This run uses the IHP SG13G2 PDK with a modified .lib file. The gates' delay, capacitance and power values were changed, so the results differ from those of the original IHP SG13G2. The other PDK files (.lef, .gds, wire RC) are unchanged.

### src/rtl/trace_ctrl.sv
// rtl/trace_ctrl.sv - trail push arbitration and chronological backtrack control
module trace_ctrl (
  input  logic       clk,
  input  logic       reset,
  input  logic       imp_valid,
  input  logic [8:0] imp_var,
  input  logic       imp_val,
  output logic       imp_ready,
  input  logic       dec_valid,
  input  logic [8:0] dec_var,
  input  logic       dec_val,
  output logic       dec_ready,
  input  logic       conflict,
  output logic       tt_push,
  output logic       tt_pop,
  output logic       tt_type,
  output logic       tt_val,
  output logic [8:0] tt_variable,
  input  logic       tt_type_in,
  input  logic       tt_val_in,
  input  logic [8:0] tt_variable_in,
  input  logic       tt_empty,
  input  logic       tt_full,
  output logic       unassign_valid,
  output logic [8:0] unassign_var,
  output logic       flip_valid,
  output logic [8:0] flip_var,
  output logic       flip_val,
  output logic       bt_busy,
  output logic       unsat,
  output logic [9:0] dec_level
);

  typedef enum logic [1:0] {
    IDLE    = 2'd0,
    BT_POP  = 2'd1,
    BT_FLIP = 2'd2,
    UNSAT   = 2'd3
  } state_t;

  state_t     state;
  logic [8:0] flip_var_q;
  logic       flip_val_q;
  logic       dec_accept;

  // Strobes are gated by reset so they drop the instant reset asserts.
  always_comb begin
    imp_ready      = 1'b0;
    dec_ready      = 1'b0;
    tt_push        = 1'b0;
    tt_pop         = 1'b0;
    tt_type        = 1'b0;
    tt_val         = 1'b0;
    tt_variable    = 9'd0;
    unassign_valid = 1'b0;
    unassign_var   = 9'd0;
    flip_valid     = 1'b0;
    flip_var       = 9'd0;
    flip_val       = 1'b0;
    dec_accept     = 1'b0;
    if (reset) begin
      case (state)
        IDLE: begin
          if (!conflict && !tt_full) begin
            imp_ready = 1'b1;
            dec_ready = !imp_valid;
          end
          if (imp_valid && imp_ready) begin
            tt_push     = 1'b1;
            tt_type     = 1'b1;
            tt_val      = imp_val;
            tt_variable = imp_var;
          end else if (dec_valid && dec_ready) begin
            tt_push     = 1'b1;
            tt_type     = 1'b0;
            tt_val      = dec_val;
            tt_variable = dec_var;
            dec_accept  = 1'b1;
          end
        end
        BT_POP: begin
          if (!tt_empty) begin
            tt_pop         = 1'b1;
            unassign_valid = 1'b1;
            unassign_var   = tt_variable_in;
          end
        end
        BT_FLIP: begin
          tt_push     = 1'b1;
          tt_type     = 1'b1;
          tt_val      = flip_val_q;
          tt_variable = flip_var_q;
          flip_valid  = 1'b1;
          flip_var    = flip_var_q;
          flip_val    = flip_val_q;
        end
        default: ;
      endcase
    end
  end

  always_ff @(posedge clk or negedge reset) begin
    if (!reset) begin
      state      <= IDLE;
      dec_level  <= 10'd0;
      flip_var_q <= 9'd0;
      flip_val_q <= 1'b0;
      bt_busy    <= 1'b0;
      unsat      <= 1'b0;
    end else begin
      case (state)
        IDLE: begin
          if (conflict) begin
            state   <= BT_POP;
            bt_busy <= 1'b1;
          end else if (dec_accept) begin
            dec_level <= dec_level + 10'd1;
          end
        end
        BT_POP: begin
          if (tt_empty) begin
            state   <= UNSAT;
            bt_busy <= 1'b0;
            unsat   <= 1'b1;
          end else if (!tt_type_in) begin
            // Decision reached: its opposite value becomes a forced entry.
            flip_var_q <= tt_variable_in;
            flip_val_q <= ~tt_val_in;
            dec_level  <= dec_level - 10'd1;
            state      <= BT_FLIP;
          end
        end
        BT_FLIP: begin
          state   <= IDLE;
          bt_busy <= 1'b0;
        end
        default: begin
          state <= UNSAT;
        end
      endcase
    end
  end

endmodule

### config.mk
export PLATFORM = ihp-sg13g2
export DESIGN_NAME = trace_ctrl
export DESIGN_NICKNAME = d
export VERILOG_FILES = /design/src/rtl/trace_ctrl.sv
export SDC_FILE = /design/constraint.sdc
export NUM_CORES = 1
export LEC_CHECK = 0
export BUFFER_PORTS_ARGS = -buffer_cell sg13g2_buf_2
export CAP_MARGIN = 20
export CELL_PAD_IN_SITES_DETAIL_PLACEMENT = 1
export CELL_PAD_IN_SITES_GLOBAL_PLACEMENT = 1
export CORE_MARGIN = 25
export CORE_UTILIZATION = 38
export DETAILED_ROUTE_END_ITERATION = 8
export LIB_FILES = /design/modified/sg13g2_stdcell_typ_1p20V_25C.lib
export PLACE_DENSITY_LB_ADDON = 0.1
export SLEW_MARGIN = 20
export SYNTH_ARGS = -nofsm -noshare
export SYNTH_HDL_FRONTEND = slang
export SYNTH_SLANG_ARGS = --single-unit
### constraint.sdc
create_clock -name clk -period 2.8 [get_ports clk]
set_input_delay 0 -clock clk [delete_from_list [all_inputs] [get_ports clk]]
set_output_delay 0 -clock clk [all_outputs]
set_load 0.005 [all_outputs]
### ihp-sg13g2_excerpts/config.mk
# From ihp-sg13g2/config.mk (excerpt)
# The design's config.mk overrides what is set with ?=.
export DONT_USE_CELLS += \
sg13g2_lgcp_1 \
sg13g2_sighold \
sg13g2_slgcp_1 \
sg13g2_dfrbp_2
export IO_PLACER_V ?= Metal2
export IO_PLACER_H ?= Metal3
export MIN_ROUTING_LAYER    ?= Metal2
export MAX_ROUTING_LAYER    ?= Metal5
### ihp-sg13g2_excerpts/tech.lef
# From ihp-sg13g2/lef/sg13g2_tech.lef (excerpt)
LAYER Metal1
  TYPE ROUTING ;
  DIRECTION HORIZONTAL ;
  PITCH 0.42 ;
  WIDTH 0.16 ;
END Metal1
LAYER Metal2
  TYPE ROUTING ;
  DIRECTION VERTICAL ;
  PITCH 0.48 ;
  WIDTH 0.20 ;
END Metal2
LAYER Metal3
  TYPE ROUTING ;
  DIRECTION HORIZONTAL ;
  PITCH 0.42 ;
  WIDTH 0.20 ;
END Metal3
LAYER Metal4
  TYPE ROUTING ;
  DIRECTION VERTICAL ;
  PITCH 0.48 ;
  WIDTH 0.20 ;
END Metal4
LAYER Metal5
  TYPE ROUTING ;
  DIRECTION HORIZONTAL ;
  PITCH 0.42 ;
  WIDTH 0.20 ;
END Metal5
# From ihp-sg13g2/lef/sg13g2_stdcell.lef (excerpt)
SITE CoreSite
  CLASS CORE ;
  SIZE 0.48 BY 3.78 ;
END CoreSite
### ihp-sg13g2_excerpts/setRC.tcl
# From ihp-sg13g2/setRC.tcl (excerpt)
# Resistance in kohm and capacitance in pF, per um of wire. Final timing uses extracted values instead.
set_layer_rc -layer Metal2 -resistance 2.53519E-03 -capacitance 1.69121E-04
set_layer_rc -layer Metal3 -resistance 1.54329E-03 -capacitance 1.82832E-04
set_layer_rc -layer Metal4 -resistance 6.31424E-04 -capacitance 1.66454E-04
set_layer_rc -layer Metal5 -resistance 6.84051E-04 -capacitance 8.57431E-05
set_wire_rc -signal -resistance 2.07259E-03 -capacitance 1.73072E-04
set_wire_rc -clock -resistance 2.48603E-03 -capacitance 1.44812E-04
### ihp-sg13g2_excerpts/modified/cells.lib
/* modified .lib: these are not the original PDK's values */
/* An excerpt, not the whole library; the values are the modified ones that the flow read. It holds,
   for a selection of cell families, the type with the most instances after synthesis of the first
   run. It also covers part of the worst setup path after layout of the first run. Delay tables are
   given for some arcs of that path, cut to the rows and columns near its slews and loads. Of an
   arc's conditions, only those that set its delay on the path are kept. The other tables are
   samples, cut to their first index points. Everything else is left out. */
/* /design/modified/sg13g2_stdcell_typ_1p20V_25C.lib (modified) */
library (sg13g2_stdcell_typ_1p20V_25C) {
  delay_model : table_lookup;
  capacitive_load_unit (1,pf);
  leakage_power_unit : "1pW";
  time_unit : "1ns";
  voltage_unit : "1V";
  input_threshold_pct_fall : 50;
  input_threshold_pct_rise : 50;
  nom_voltage : 1.2;
  output_threshold_pct_fall : 50;
  output_threshold_pct_rise : 50;
  slew_lower_threshold_pct_fall : 20;
  slew_lower_threshold_pct_rise : 20;
  slew_upper_threshold_pct_fall : 80;
  slew_upper_threshold_pct_rise : 80;
  power_lut_template (POWER_7x7ds1) {
    variable_1 : input_transition_time;
    variable_2 : total_output_net_capacitance;
  }
  lu_table_template (TIMING_DELAY_7x7ds1) {
    variable_1 : input_net_transition;
    variable_2 : total_output_net_capacitance;
  }
  power_lut_template (passive_POWER_7x1ds1) {
    variable_1 : input_transition_time;
  }
  cell (sg13g2_a22oi_1) {
    area : 10.8486;
    cell_leakage_power : 166.638;
    pin (Y) {
      direction : "output";
      function : "!((A1*A2)+(B1*B2))";
      timing () {
        related_pin : "A1";
        timing_sense : negative_unate;
        timing_type : combinational;
        cell_rise (TIMING_DELAY_7x7ds1) {
          index_1 ("0.0186, 0.0966, 0.174");
          index_2 ("0.001, 0.0234, 0.039");
          values ( \
            "0.0643496, 0.220804, 0.328132", \
            "0.0976133, 0.260439, 0.36821", \
            "0.117394, 0.293429, 0.402164" \
          );
        }
      }
      internal_power () {
        related_pin : "B2";
        rise_power (POWER_7x7ds1) {
          index_1 ("0.0186, 0.0966, 0.174");
          index_2 ("0.001, 0.0234");
          values ( \
            "0.00281697, 0.00308297", \
            "0.0025287, 0.00283682", \
            "0.00258575, 0.00281569" \
          );
        }
      }
    }
    pin (A1) {
      direction : "input";
      capacitance : 0.0022346;
    }
    pin (A2) {
      direction : "input";
      capacitance : 0.0022289;
    }
    pin (B1) {
      direction : "input";
      capacitance : 0.00218727;
    }
    pin (B2) {
      direction : "input";
      capacitance : 0.00217108;
    }
  }
  cell (sg13g2_and2_1) {
    area : 9.072;
    cell_leakage_power : 196.782;
    pin (X) {
      direction : "output";
      function : "(A*B)";
      timing () {
        related_pin : "A";
        timing_sense : positive_unate;
        timing_type : combinational;
        cell_rise (TIMING_DELAY_7x7ds1) {
          index_1 ("0.0186, 0.0966, 0.174");
          index_2 ("0.001, 0.0234, 0.039");
          values ( \
            "0.0762421, 0.155344, 0.205603", \
            "0.11326, 0.193482, 0.243653", \
            "0.137553, 0.218724, 0.269155" \
          );
        }
      }
      internal_power () {
        related_pin : "B";
        rise_power (POWER_7x7ds1) {
          index_1 ("0.0186, 0.0966, 0.174");
          index_2 ("0.001, 0.0234, 0.039");
          values ( \
            "0.00564186, 0.00593244, 0.00593414", \
            "0.00546386, 0.00572398, 0.00579354", \
            "0.00543144, 0.00564827, 0.00567337" \
          );
        }
      }
    }
    pin (A) {
      direction : "input";
      capacitance : 0.00259341;
    }
    pin (B) {
      direction : "input";
      capacitance : 0.00258684;
    }
  }
  cell (sg13g2_buf_1) {
    area : 7.2576;
    pin (X) {
      direction : "output";
      function : "A";
      timing () {
        related_pin : "A";
        timing_sense : positive_unate;
        timing_type : combinational;
        cell_rise (TIMING_DELAY_7x7ds1) {
          index_1 ("0.174, 0.3294");
          index_2 ("0.039, 0.0648");
          values ( \
            "0.180048, 0.240474", \
            "0.206796, 0.266949" \
          );
        }
      }
    }
    pin (A) {
      direction : "input";
      capacitance : 0.00176544;
    }
  }
  cell (sg13g2_buf_2) {
    area : 9.072;
    cell_leakage_power : 352.197;
    pin (X) {
      direction : "output";
      function : "A";
    }
    pin (A) {
      direction : "input";
      capacitance : 0.00204302;
    }
  }
  cell (sg13g2_dfrbpq_1) {
    area : 48.9888;
    cell_leakage_power : 500.306;
    pin (Q) {
      direction : "output";
      function : "IQ";
      timing () {
        related_pin : "CLK";
        timing_sense : non_unate;
        timing_type : rising_edge;
        cell_fall (TIMING_DELAY_7x7ds1) {
          index_1 ("0.0186, 0.0966");
          index_2 ("0.0234, 0.039, 0.0648");
          values ( \
            "0.184024, 0.214483, 0.264756", \
            "0.217231, 0.247811, 0.298057" \
          );
        }
      }
    }
    pin (CLK) {
      direction : "input";
      capacitance : 0.00224344;
      internal_power () {
        rise_power (passive_POWER_7x1ds1) {
          index_1 ("0.0186, 0.0966");
          values ( \
            "0.0123724, 0.0119398" \
          );
        }
      }
    }
    pin (D) {
      direction : "input";
      capacitance : 0.00114989;
    }
    pin (RESET_B) {
      direction : "input";
      capacitance : 0.00412019;
    }
    ff (IQ,IQN) {
      clear : "RESET_B'";
      clocked_on : "CLK";
      next_state : "D";
    }
  }
  cell (sg13g2_inv_1) {
    area : 5.4432;
    cell_leakage_power : 74.3438;
    pin (Y) {
      direction : "output";
      function : "!(A)";
      timing () {
        related_pin : "A";
        timing_sense : negative_unate;
        timing_type : combinational;
        cell_rise (TIMING_DELAY_7x7ds1) {
          index_1 ("0.0186, 0.0966");
          index_2 ("0.001, 0.0234, 0.039");
          values ( \
            "0.0164518, 0.0679175, 0.10251", \
            "0.0318667, 0.101903, 0.137874" \
          );
        }
      }
    }
    pin (A) {
      direction : "input";
      capacitance : 0.00249468;
    }
  }
  cell (sg13g2_mux2_1) {
    area : 18.144;
    cell_leakage_power : 273.436;
    pin (X) {
      direction : "output";
      function : "(!S*A0)+(S*A1)";
      timing () {
        related_pin : "S";
        timing_sense : negative_unate;
        timing_type : combinational;
        when : "(A0 * !A1)";
        cell_fall (TIMING_DELAY_7x7ds1) {
          index_1 ("0.0186, 0.0966, 0.174");
          index_2 ("0.001, 0.0234");
          values ( \
            "0.149696, 0.221059", \
            "0.185751, 0.257037", \
            "0.208727, 0.279885" \
          );
        }
      }
    }
    pin (A0) {
      direction : "input";
      capacitance : 0.00191858;
    }
    pin (A1) {
      direction : "input";
      capacitance : 0.00199038;
    }
    pin (S) {
      direction : "input";
      capacitance : 0.00348471;
    }
  }
  cell (sg13g2_nand2b_1) {
    area : 9.072;
    cell_leakage_power : 158.2;
    pin (Y) {
      direction : "output";
      function : "!(!A_N*B)";
      timing () {
        related_pin : "A_N";
        timing_sense : positive_unate;
        timing_type : combinational;
        cell_fall (TIMING_DELAY_7x7ds1) {
          index_1 ("0.0186, 0.0966");
          index_2 ("0.0234, 0.039");
          values ( \
            "0.211052, 0.296277", \
            "0.254678, 0.340108" \
          );
        }
      }
    }
    pin (A_N) {
      direction : "input";
      capacitance : 0.00181617;
    }
    pin (B) {
      direction : "input";
      capacitance : 0.00245055;
    }
  }
  cell (sg13g2_nor2_1) {
    area : 7.2576;
    cell_leakage_power : 117.751;
    pin (Y) {
      direction : "output";
      function : "!(A+B)";
    }
    pin (A) {
      direction : "input";
      capacitance : 0.00310149;
    }
    pin (B) {
      direction : "input";
      capacitance : 0.00297744;
    }
  }
  cell (sg13g2_nor3_1) {
    area : 9.072;
    pin (Y) {
      direction : "output";
      function : "!(A+B+C)";
      timing () {
        related_pin : "C";
        timing_sense : negative_unate;
        timing_type : combinational;
        cell_rise (TIMING_DELAY_7x7ds1) {
          index_1 ("0.174, 0.3294, 0.6408");
          index_2 ("0.001, 0.0234, 0.039");
          values ( \
            "0.085794, 0.280926, 0.402711", \
            "0.106293, 0.33416, 0.459871", \
            "0.135887, 0.421186, 0.56408" \
          );
        }
      }
    }
    pin (A) {
      direction : "input";
      capacitance : 0.0030712;
    }
    pin (B) {
      direction : "input";
      capacitance : 0.00308271;
    }
    pin (C) {
      direction : "input";
      capacitance : 0.00295674;
    }
  }
  cell (sg13g2_o21ai_1) {
    area : 9.072;
    cell_leakage_power : 130.439;
    pin (Y) {
      direction : "output";
      function : "!((A1+A2)*B1)";
      timing () {
        related_pin : "A1";
        timing_sense : negative_unate;
        timing_type : combinational;
        cell_rise (TIMING_DELAY_7x7ds1) {
          index_1 ("0.0186, 0.0966");
          index_2 ("0.001, 0.0234, 0.039");
          values ( \
            "0.0634994, 0.212446, 0.314435", \
            "0.0905809, 0.24323, 0.345488" \
          );
        }
      }
    }
    pin (A1) {
      direction : "input";
      capacitance : 0.00320297;
    }
    pin (A2) {
      direction : "input";
      capacitance : 0.00317357;
    }
    pin (B1) {
      direction : "input";
      capacitance : 0.00304915;
    }
  }
  cell (sg13g2_or3_2) {
    area : 14.5152;
    cell_leakage_power : 264.097;
    pin (X) {
      direction : "output";
      function : "(A+B+C)";
      timing () {
        related_pin : "A";
        timing_sense : positive_unate;
        timing_type : combinational;
        cell_rise (TIMING_DELAY_7x7ds1) {
          index_1 ("0.0186, 0.0966, 0.174");
          index_2 ("0.001, 0.0468, 0.078");
          values ( \
            "0.0759581, 0.151089, 0.195894", \
            "0.12061, 0.196461, 0.241137", \
            "0.152601, 0.230521, 0.275067" \
          );
        }
      }
    }
    pin (A) {
      direction : "input";
      capacitance : 0.00232712;
    }
    pin (B) {
      direction : "input";
      capacitance : 0.00226939;
    }
    pin (C) {
      direction : "input";
      capacitance : 0.00215704;
    }
  }
  cell (sg13g2_xor2_1) {
    area : 14.5152;
    cell_leakage_power : 184.817;
    pin (X) {
      direction : "output";
      function : "(A^B)";
      timing () {
        related_pin : "A";
        timing_sense : non_unate;
        timing_type : combinational;
        cell_rise (TIMING_DELAY_7x7ds1) {
          index_1 ("0.0186, 0.0966, 0.174");
          index_2 ("0.001, 0.0234");
          values ( \
            "0.0510918, 0.16588", \
            "0.0759855, 0.194677", \
            "0.0912195, 0.218918" \
          );
        }
      }
    }
    pin (A) {
      direction : "input";
      capacitance : 0.00511329;
    }
    pin (B) {
      direction : "input";
      capacitance : 0.00457069;
    }
  }
}
# results with the modified .lib
Use of the excerpt's cells after synthesis of the first run
- instances and area (library cell ; number ; total area (um^2)):
    and2_1 ; 27 ; 244.9
    dfrbpq_1 ; 24 ; 1175.7
    a22oi_1 ; 18 ; 195.3
    nand2b_1 ; 12 ; 108.9
    mux2_1 ; 9 ; 163.3
    xor2_1 ; 7 ; 101.6
    buf_2 ; 6 ; 54.4
    inv_1 ; 6 ; 32.7
    nor2_1 ; 5 ; 36.3
    nor3_1 ; 3 ; 27.2
    o21ai_1 ; 3 ; 27.2
    buf_1 ; 2 ; 14.5
    or3_2 ; 1 ; 14.5
    types not in the excerpt (19) ; 41 ; 509.8
    total ; 164 ; 2706.4

Cell delays on the worst setup path of the routed design of the first run
With extracted wires. A load is pins plus wire; the timer also models wire resistance, so a delay can differ from the table's value at that load.
- path type: register to register
- launch clock arrival: 0.1533 ns
- arc by arc (library cell ; timing arc ; edge in and out ; wire delay to the input (ns) ; input transition (ns) ; fanout ; output load (pF) ; arc delay (ns)):
    dfrbpq_1 ; CLK to Q ; rise to fall ; 0.0000 ; 0.0352 ; 6 ; 0.0312 ; 0.2060
    nand2b_1 ; A_N to Y ; fall to fall ; 0.0006 ; 0.0890 ; 8 ; 0.0297 ; 0.2844
    nor3_1 ; C to Y ; fall to rise ; 0.0002 ; 0.2413 ; 5 ; 0.0214 ; 0.2851
    buf_1 ; A to X ; rise to rise ; 0.0001 ; 0.2830 ; 8 ; 0.0440 ; 0.2100
    mux2_1 ; S to X ; rise to fall ; 0.0009 ; 0.1553 ; 1 ; 0.0035 ; 0.2112
- arrival: 1.3518 ns
- required time: 2.8476 ns
- slack: 1.4958 ns

# results with the modified .lib
==> results of run 1 <==
[through the flow]
stage,hold slack [ps],utilization
6_report,26.1,0.534
5_1_grt,23.2,0.534
4_1_cts,21.0,0.534
3_5_place_dp,152,0.520
3_3_place_gp,132,0.520
2_1_floorplan,67.1,-
[tightest hold or removal path, stage by stage]
cell	delay, ps
buf_2	60
inv_1	30
a221oi_1	60
[power by group through the flow]
| stage | Clock [mW] | Combinational (mW) | Sequential, mW |
|---|---|---|---|
| floorplan | 0 | 0.220 | 0.800 |
| global placement | 0 | 0.341 | 0.825 |
| detailed placement | 0 | 0.357 | 0.833 |
| CTS | 0.114 | 0.360 | 0.829 |
| global route | 0.128 | 0.402 | 0.843 |
| finish | 0.110 | 0.353 | 0.829 |
[cell families after synthesis]
family	after synthesis
and+or+nand+nor	78
AOI/OAI and AO/OA	24
DFF	24
buffers and inverters	18
xor gates and xnor gates	11
muxes	9
[per-layer routing]
| layer | part of all wire | GRT usage | up-vias |
|---|---|---|---|
| Metal1 | - | - | 787 |
| Metal2 | 0.56 | 0.163 | 723 |
| Metal3 | 0.43 | 0.0977 | 12 |
| Metal4 | 0.0082 | 0 | 0 |
| Metal5 | 0 | 0 | - |
[what timing repair did]
action | in CTS | in global routing
setup buffers | 0 | 0
hold endpoints to repair | 1 | 0
hold buffers | 1 | 0
[placed cells by master, fill, tap and decap left out, types with 2 or more instances in the layout]
cell / n
buf_4: 5
xnor2_1: 4
nand3_1: 6
buf_1: 16
inv_1: 6
nand4_1: 9
mux2_1: 9
and2_1: 27
nor3_1: 3
nand2_1: 2
xor2_1: 7
nor2_1: 5
dfrbpq_1: 24
a22oi_1: 18
and3_1: 3
nand2b_1: 12
o21ai_1: 3
and4_1: 2
buf_2: 85
[area by class of cell]
| type | count | area [um^2] | area share |
|---|---|---|---|
| Multi-Input combinational cell | 122 | 1350 | 0.383 |
| Sequential cell | 24 | 1180 | 0.332 |
| Timing Repair Buffer | 102 | 904 | 0.255 |
| Clock buffer | 5 | 72.6 | 0.0205 |
| Inverter | 6 | 32.7 | 0.00923 |
[final timing paths]
path                              startpoint       endpoint  slack [ps]
max in group asynchronous              reset   dec_level[0]        2250
worst min register to register  dec_level[9]   dec_level[9]         250
worst max-delay path                state[1]  flip_var_q[7]        1500
worst min-delay path                conflict        bt_busy          30
min in group asynchronous              reset        bt_busy         150
worst max register to register      state[1]  flip_var_q[7]        1500
[state kept, by name, summed over array words and instances, names as in the netlist]
signal / count
flip_var_q: 9
unsat: 1
state: 2
dec_level: 10
bt_busy: 1
flip_val_q: 1
==> results.json, run 1 <==
{
  "p_leak_nw": 304,
  "p_per_area_nw_per_um2": 365,
  "cts_max_level": 2,
  "netlist_top_cells_count": "and2_1 (27), dfrbpq_1 (24), a22oi_1 (18)",
  "wl_metal3_um": 3670,
  "cts.clk_slew.worst_paths_ps": 40,
  "crit_fanout": 8,
  "synth_top_cell_area_share": 0.434,
  "syn_area_um2": 2710,
  "cp-end-kind": "register",
  "irDropWorstVdd_mv": 2.44,
  "synthXorXnorAreaFrac": 0.0590,
  "cts-resized-gates": 0,
  "cp_num_buf_inv": 1,
  "synth_fp_nets": 202,
  "grt_pass1_vias": 1632,
  "pre_cts_ws_ps": 1500,
  "crit_required_ps": 2850,
  "post_route_cells_drive_above_1_share": 0.363,
  "ant_nets": 0,
  "dp_cells": 253,
  "ios": 86,
  "overflow": 0,
  "tapCellCount": 0,
  "synth_comb_area_leader": "simple AND/OR/NAND/NOR gates",
  "wl_per_cell_um": 32.6,
  "cts_tree": "done",
  "power.total_mw": 1.29,
  "syn-instance-count": 164,
  "slowest_delay_ps": 290,
  "ys_ff_latch": 24,
  "p_int_uw": 954,
  "ys_types": 32,
  "hold_viol_final": 0,
  "vias": 1522,
  "first_pass_iters": 4,
  "place_area_um2": 3450,
  "worstSetupPathType": "register to register",
  "worstMarginPinSlew_ps": 283,
  "holdCritPathClass": "input pin to register",
  "outcome": "finished clean",
  "cts.sinks": 24,
  "period_share": 0.466,
  "min_period_ps": 1300,
  "rr_worst_depth": 4,
  "final_cells": 259,
  "path_depth": 4,
  "drv_fanout": 0,
  "yosys_warnings": 1,
  "clk_path_buf_depth": 2,
  "drt_iter0_markers": 68,
  "crit_chain": "nand2b_1 -> nor3_1 -> buf_1 -> mux2_1",
  "diodes": 0,
  "start_util": 0.408,
  "p_sw_frac": 0.261,
  "grt_max_degree": 9,
  "critPathTopFamily": "simple AND/OR/NAND/NOR gates",
  "slowest_stage": "nor3_1",
  "grt_pass1_wl_um": 12300,
  "detail_route.vias_per_cell": 5.88,
  "routabilityCongestion": 0.579,
  "startpoint_type": "register",
  "row_count": 21,
  "setup_slack_ps": 1500,
  "cts_buffers": 5,
  "synth_area_per_cell_um2": 16.5,
  "wl_um": 8440,
  "filler_cell_count": 484,
  "hpwl_um": 7220,
  "yosysSeqAreaShare": 0.434,
  "fin_skew_ps": 3.24,
  "synth-simple-area-share": 0.285,
  "switchingPower_uw": 338,
  "synth-compound-area-share": 0.0956,
  "drv_cap": 0,
  "power_frac_seq": 0.641,
  "rsz0062_at_grt": "no",
  "slew_viol_final": 0,
  "grt_antenna_before_repair": 0,
  "area_growth_pct": 30.7,
  "die_w_um": 134,
  "metal4WireLength_um": 69,
  "coreArea_um2": 6630,
  "synth_area_leaders": "dfrbpq_1 (43%), and2_1 (9.1%), a22oi_1 (7.2%)",
  "tns_ps": 0,
  "grt.total_usage": 0.0633,
  "dieArea_um2": 18100,
  "worstPathArrival_ps": 1350,
  "clk_latency_ps": 150,
  "clkPwrFrac": 0.085,
  "yosysMostFrequentCell": "and2_1",
  "synth_top_area_cell": "dfrbpq_1",
  "relSlewSlack": 0.887,
  "setup_viol": 0,
  "metal2_length_um": 4700,
  "ys.flop_type": "dfrbpq_1",
  "nNetsFinal": 299,
  "power_frac_comb": 0.273,
  "io_buffer_count": 85,
  "fmax_mhz": 767,
  "post-route-drc-count": 0,
  "hold_depth": 3,
  "synth.area.mux_share": 0.0603,
  "root_buffer": "buf_4",
  "final_area_um2": 3540,
  "die_h_um": 134
}
(Power assumes the default switching activity.)
==> run 2, diff against run 1 <==
--- a/config.mk
+++ b/config.mk
@@ -5,12 +5,13 @@
 export SDC_FILE = /design/constraint.sdc
 export NUM_CORES = 1
 export LEC_CHECK = 0
+export ABC_AREA = 1
 export BUFFER_PORTS_ARGS = -buffer_cell sg13g2_buf_2
 export CAP_MARGIN = 20
 export CELL_PAD_IN_SITES_DETAIL_PLACEMENT = 1
 export CELL_PAD_IN_SITES_GLOBAL_PLACEMENT = 1
 export CORE_MARGIN = 25
-export CORE_UTILIZATION = 38
+export CORE_UTILIZATION = 35
 export DETAILED_ROUTE_END_ITERATION = 8
 export LIB_FILES = /design/modified/sg13g2_stdcell_typ_1p20V_25C.lib
 export PLACE_DENSITY_LB_ADDON = 0.1
==> constraint.sdc (replaced) <==
create_clock -name clk -period 1.24 [get_ports clk]
set_input_delay 0 -clock clk [delete_from_list [all_inputs] [get_ports clk]]
set_output_delay 0 -clock clk [all_outputs]
set_load 0.005 [all_outputs]
# results with the modified .lib
==> results.json, run 2 <==
{
  "final_cells": 350,
  "ys.flop_type": "dfrbpq_1",
  "grt_pass1_wl_um": 12500,
  "tapCellCount": 0,
  "p_leak_nw": 372,
  "wl_um": 8400,
  "place_area_um2": 3780,
  "rr_startpoint": "state[0]",
  "clk_path_buf_depth": 2,
  "holdCritPathClass": "input pin to register",
  "overflow": 0,
  "p_sw_frac": 0.312,
  "final_common_cell": "buf_2",
  "relSlewSlack": 0.942,
  "p_int_mw": 2.51,
  "fin_skew_ps": 3.15,
  "netlist_top_cells_count": "inv_1 (52), nor2_1 (47), a21oi_1 (31)",
  "startpoint_type": "register",
  "p_per_area_nw_per_um2": 912,
  "crit_required_ps": 1300,
  "cts.sinks": 24,
  "setup_slack_ps": 36.0,
  "ys_types": 25,
  "outcome": "finished clean",
  "slew_viol_final": 0,
  "cp-end-kind": "register",
  "power_frac_comb": 0.416,
  "hpwl_um": 7080,
  "dp_cells": 332,
  "io_buffer_count": 85,
  "drt_iter0_markers": 60,
  "root_buffer": "buf_4",
  "pre_cts_ws_ps": -1.52,
  "hp-start": "tt_variable_in[6]",
  "start_util": 0.373,
  "filler_cell_count": 629,
  "grt.total_usage": 0.0566,
  "setup_viol": 0,
  "synth_fp_nets": 275,
  "cts_max_level": 2,
  "coreArea_um2": 7930,
  "nNetsFinal": 390,
  "min_period_ps": 1200,
  "worstPathArrival_ps": 1260,
  "period_share": 0.971,
  "syn-instance-count": 237,
  "clk_latency_ps": 150,
  "cp-startpoint": "state[0]",
  "synth_top_cell_area_share": 0.398,
  "vias": 1745,
  "detail_route.vias_per_cell": 4.99,
  "switchingPower_mw": 1.14,
  "diodes": 0,
  "wl_metal3_um": 3380,
  "grt_pass1_vias": 1833,
  "ant_nets": 0,
  "cts.clk_slew.worst_paths_ps": 40,
  "area_growth_pct": 35.4,
  "ios": 86,
  "layout_common_cells": "buf_2 (88), inv_1 (52), nor2_1 (47)",
  "synth_top_area_cell": "dfrbpq_1",
  "final_area_um2": 4000,
  "dieArea_um2": 20100,
  "post-route-drc-count": 0,
  "yosys_warnings": 1,
  "cts_buffers": 5,
  "synth_area_per_cell_um2": 12.5,
  "clkPwrFrac": 0.070,
  "synth_area_leaders": "dfrbpq_1 (40%), nor2_1 (12%), inv_1 (9.6%)",
  "metal2_length_um": 5000,
  "largest_registers": "dec_level (10), flip_var_q (9), state (2)",
  "post_route_cells_drive_above_1_share": 0.320,
  "row_count": 23,
  "worstSetupPathType": "register to register",
  "die_w_um": 142,
  "yosysMostFrequentCell": "inv_1",
  "crit_chain": "inv_4 -> nor2_2 -> nor2b_1 -> o21ai_1 -> nor2b_1 -> nor4_2 -> nor2b_2 -> nor3_2 -> nor2b_2 -> nor3_2 -> nor3_1 -> nor3_2 -> nor2b_2",
  "rsz0062_at_grt": "yes",
  "routabilityCongestion": 0.523,
  "slowest_delay_ps": 180,
  "cts_tree": "done",
  "largest-register": "dec_level",
  "r2r_slack_ps": 40,
  "metal4WireLength_um": 26,
  "wl_per_cell_um": 24.0,
  "worstMarginPinSlew_ps": 145,
  "grt_max_degree": 9,
  "hold_viol_final": 0,
  "first_pass_iters": 4,
  "syn_area_um2": 2950,
  "die_h_um": 142,
  "drv_cap": 0,
  "ys_ff_latch": 24,
  "drv_fanout": 0,
  "crit_fanout": 6,
  "power_frac_seq": 0.515,
  "yosysSeqAreaShare": 0.398,
  "irDropWorstVdd_mv": 9.15,
  "largest_reg_flops": 10,
  "grt_antenna_before_repair": 0,
  "slowest_stage": "dfrbpq_2",
  "hold_ws_ps": 4.19,
  "fmax_mhz": 831
}
[run 2: changes by cell type after synthesis, sizes merged, moves of 6 or more]
cell    delta
nand4      -8
a22oi     -15
nand2     +14
nor2      +45
inv       +47
mux2       -9
a21oi     +32
nor2b      +8
nand2b     -6
and2      -26
o21ai     +11
nand3      -6
[run 2: layout make-up]
| type | instances | area (um^2) | area share |
|---|---|---|---|
| timing repair buffer | 116 | 1050 | 0.261 |
| clock buffer | 5 | 72.6 | 0.0181 |
| multi-input combinational | 152 | 1410 | 0.353 |
| inverter | 53 | 294 | 0.0735 |
| sequential | 24 | 1180 | 0.294 |
[run 2: final timing paths]
path | end | cells past startpoint
max | dec_level[9] | 13
min | flip_var_q[6] | 3
max reg2reg | dec_level[9] | 13
min reg2reg | unsat | 2
max in group asynchronous | dec_level[7] | 5
min in group asynchronous | bt_busy | 1
[run 2: cells by family after synthesis]
logic type / Yosys count / share of synthesized area
flip-flops: 24 / 0.398
AND/OR/NAND/NOR: 91 / 0.263
buffers and inverters: 61 / 0.126
XOR/XNOR: 11 / 0.0541
AO/OA/AOI/OAI: 50 / 0.159
[run 2: metal layers]
metal / vias to the layer above / GRT usage / part of all wire
Metal1: 968 / - / -
Metal2: 773 / 0.147 / 0.59
Metal3: 4 / 0.0861 / 0.40
Metal4: 0 / 0 / 0.0031
Metal5: - / 0 / 0
[run 2: worst max-delay path, delay by kind of cell (launching register included)]
family / cells / cell delay [ps]
buf+inv: 1 / 20
simple gates: 11 / 780
flops: 1 / 180
compound gates: 1 / 120
[run 2: power groups by stage]
stage | logic [mW] | clock network (mW) | registers, mW
2_1_floorplan | 0.992 | 0 | 1.85
3_5_place_dp | 1.45 | 0 | 1.89
4_1_cts | 1.47 | 0.263 | 1.88
3_3_place_gp | 1.40 | 0 | 1.88
5_1_grt | 1.75 | 0.296 | 1.92
6_report | 1.52 | 0.254 | 1.88
[run 2: per-stage QoR]
step	setup TNS [ps]	utilization	power, mW
final	0	0.504	3.65
after global routing	-504	0.504	3.96
after CTS	0	0.492	3.62
after detailed placement	-1.52	0.477	3.34
after global placement	0	0.477	3.29
after floorplan	0	-	2.84
[run 2: repair_timing]
item	in CTS	in global routing
hold endpoints to repair	2	2
setup endpoints to repair	1	19
setup buffers	1	8
gates resized for setup	1	4
hold buffers	2	2
pin swaps	0	3
gates cloned	0	0
==> run 3, diff against run 2 <==
--- a/config.mk
+++ b/config.mk
@@ -7,14 +7,16 @@
 export LEC_CHECK = 0
 export ABC_AREA = 1
 export BUFFER_PORTS_ARGS = -buffer_cell sg13g2_buf_2
-export CAP_MARGIN = 20
+export CAP_MARGIN = 25
 export CELL_PAD_IN_SITES_DETAIL_PLACEMENT = 1
 export CELL_PAD_IN_SITES_GLOBAL_PLACEMENT = 1
 export CORE_MARGIN = 25
 export CORE_UTILIZATION = 35
 export DETAILED_ROUTE_END_ITERATION = 8
+export HOLD_SLACK_MARGIN = 0.1
 export LIB_FILES = /design/modified/sg13g2_stdcell_typ_1p20V_25C.lib
 export PLACE_DENSITY_LB_ADDON = 0.1
+export SETUP_SLACK_MARGIN = 0.1
 export SLEW_MARGIN = 20
 export SYNTH_ARGS = -nofsm -noshare
 export SYNTH_HDL_FRONTEND = slang
# results with the modified .lib
==> results.json, run 3 (synthesis results as in run 2) <==
{
  "timing.rr.end": "dec_level[8]",
  "overflow": 0,
  "detail_route.vias_per_cell": 5.01,
  "tapCellCount": 0,
  "grt.total_usage": 0.0605,
  "drv_cap": 0,
  "fin_skew_ps": 3.28,
  "slowest_stage": "dfrbpq_2",
  "rr_worst_depth": 13,
  "post-route-drc-count": 0,
  "final_common_cell": "buf_2",
  "crit_chain": "inv_4 -> nor2_2 -> buf_2 -> nor2_2 -> nand2b_2 -> nor4_2 -> nor2b_2 -> nor3_2 -> nor2b_2 -> buf_2 -> a21oi_2 -> xnor2_1 -> a21oi_2",
  "p_per_area_nw_per_um2": 885,
  "relSlewSlack": 0.941,
  "largest-register": "dec_level",
  "largest_reg_flops": 10,
  "p_leak_nw": 336,
  "ant_nets": 0,
  "io_buffer_count": 85,
  "cp-end-kind": "register",
  "hold_viol_final": 0,
  "rsz0062_at_grt": "yes",
  "slowest_delay_ps": 180,
  "grt_pass1_vias": 1991,
  "crit_required_ps": 1290,
  "start_util": 0.373,
  "period_share": 1.01,
  "violations": "setup timing",
  "startpoint_type": "register",
  "cts.sinks": 24,
  "grt_antenna_before_repair": 0,
  "ios": 86,
  "root_buffer": "buf_4",
  "multi_input_area_um2": 1460,
  "cts.clk_slew.worst_paths_ps": 30,
  "vias": 1889,
  "diodes": 0,
  "wl_per_cell_um": 24.3,
  "cts_max_level": 2,
  "pre_cts_ws_ps": -1.52,
  "row_count": 23,
  "irDropWorstVdd_mv": 11.9,
  "grt_max_degree": 9,
  "slew_viol_final": 0,
  "drv_fanout": 0,
  "outcome": "finished, violations left",
  "filler_cell_count": 618,
  "area_growth_pct": 49.0,
  "setup_slack_ps": -6.71,
  "post_route_cells_drive_above_1_share": 0.369,
  "fin_util": 0.555,
  "wl_um": 9170,
  "die_h_um": 142,
  "cts_tree": "done",
  "crit_fanout": 6,
  "critPathTopFamily": "simple AND/OR/NAND/NOR gates",
  "power.total_mw": 3.89,
  "hpwl_um": 7080,
  "setup_viol": 1,
  "worstMarginPinSlew_ps": 148,
  "clk_latency_ps": 150,
  "min_period_ps": 1250,
  "largest_registers": "dec_level (10), flip_var_q (9), state (2)",
  "holdCritPathClass": "input pin to async pin",
  "worstPathArrival_ps": 1290,
  "nNetsFinal": 417,
  "die_w_um": 142,
  "worstSetupPathType": "register to register",
  "tns_ps": -6.71,
  "dieArea_um2": 20100,
  "grt_pass1_wl_um": 13400,
  "fmax_mhz": 802,
  "r2r_slack_ps": -7,
  "rr_startpoint": "state[0]",
  "coreArea_um2": 7930,
  "cp_num_buf_inv": 3,
  "layout_common_cells": "buf_2 (97), inv_1 (49), nor2_1 (42)",
  "register_area_um2": 1180,
  "cts_buffers": 5,
  "routabilityCongestion": 0.523,
  "clk_path_buf_depth": 2,
  "first_pass_iters": 4,
  "drt_iter0_markers": 70
}
[run 3: worst reg2reg max path, delay by kind of cell, from the launching register on]
kind                      cells  stage delay [ps]
and+or+nand+nor               7              570
DFF                           1              180
xor gates and xnor gates      1               90
buffers and inverters         3              170
AOI/OAI and AO/OA             2              140
[run 3: layout make-up]
| cell class | count | area share |
|---|---|---|
| multi-input combinational | 152 | 0.332 |
| timing repair buffer | 143 | 0.315 |
| inverter | 53 | 0.0680 |
| clock buffer | 5 | 0.0165 |
| sequential | 24 | 0.268 |
[run 3: per-stage QoR]
| step | cell area (um^2) | std cells | hold WS, ps |
|---|---|---|---|
| floorplan | 2950 | 237 | 25.6 |
| global placement | 3780 | 332 | 125 |
| global route | 4400 | 377 | 138 |
| CTS | 4230 | 367 | 123 |
| finish | 4400 | 377 | 133 |
| detailed placement | 3780 | 332 | 128 |
[run 3: layer usage]
metal   wire, um  GRT usage  up-vias
Metal5         0          0        -
Metal4       116          0        0
Metal3      3630     0.0905       16
Metal2      5430      0.159      852
Metal1         -          -     1021
[run 3: what timing repair did]
item / in CTS / in global routing
endpoints found under the setup margin: 7 / 34
gates resized for setup: 9 / 25
endpoints found under the hold margin: 18 / 0
pin swaps: 7 / 13
setup buffers: 16 / 10
hold buffers: 14 / 0
[run 3: power by group]
part / internal (mW) / total (mW) / switching [mW]
combinational: 0.823 / 1.75 / 0.923
clock: 0.106 / 0.254 / 0.148
sequential: 1.71 / 1.89 / 0.185
total: 2.64 / 3.89 / 1.26
[run 3: worst max path at each step]
stage / startpoint / endpoint / slack (ps) / cells after the start
global placement: state[0] / dec_level[9] / 70 / 10
CTS: state[0] / dec_level[8] / 40 / 13
finish: state[0] / dec_level[8] / -7 / 13
floorplan: state[0] / dec_level[9] / 120 / 13
global route: state[0] / dec_level[8] / -160 / 13
detailed placement: state[0] / dec_level[9] / -2 / 10
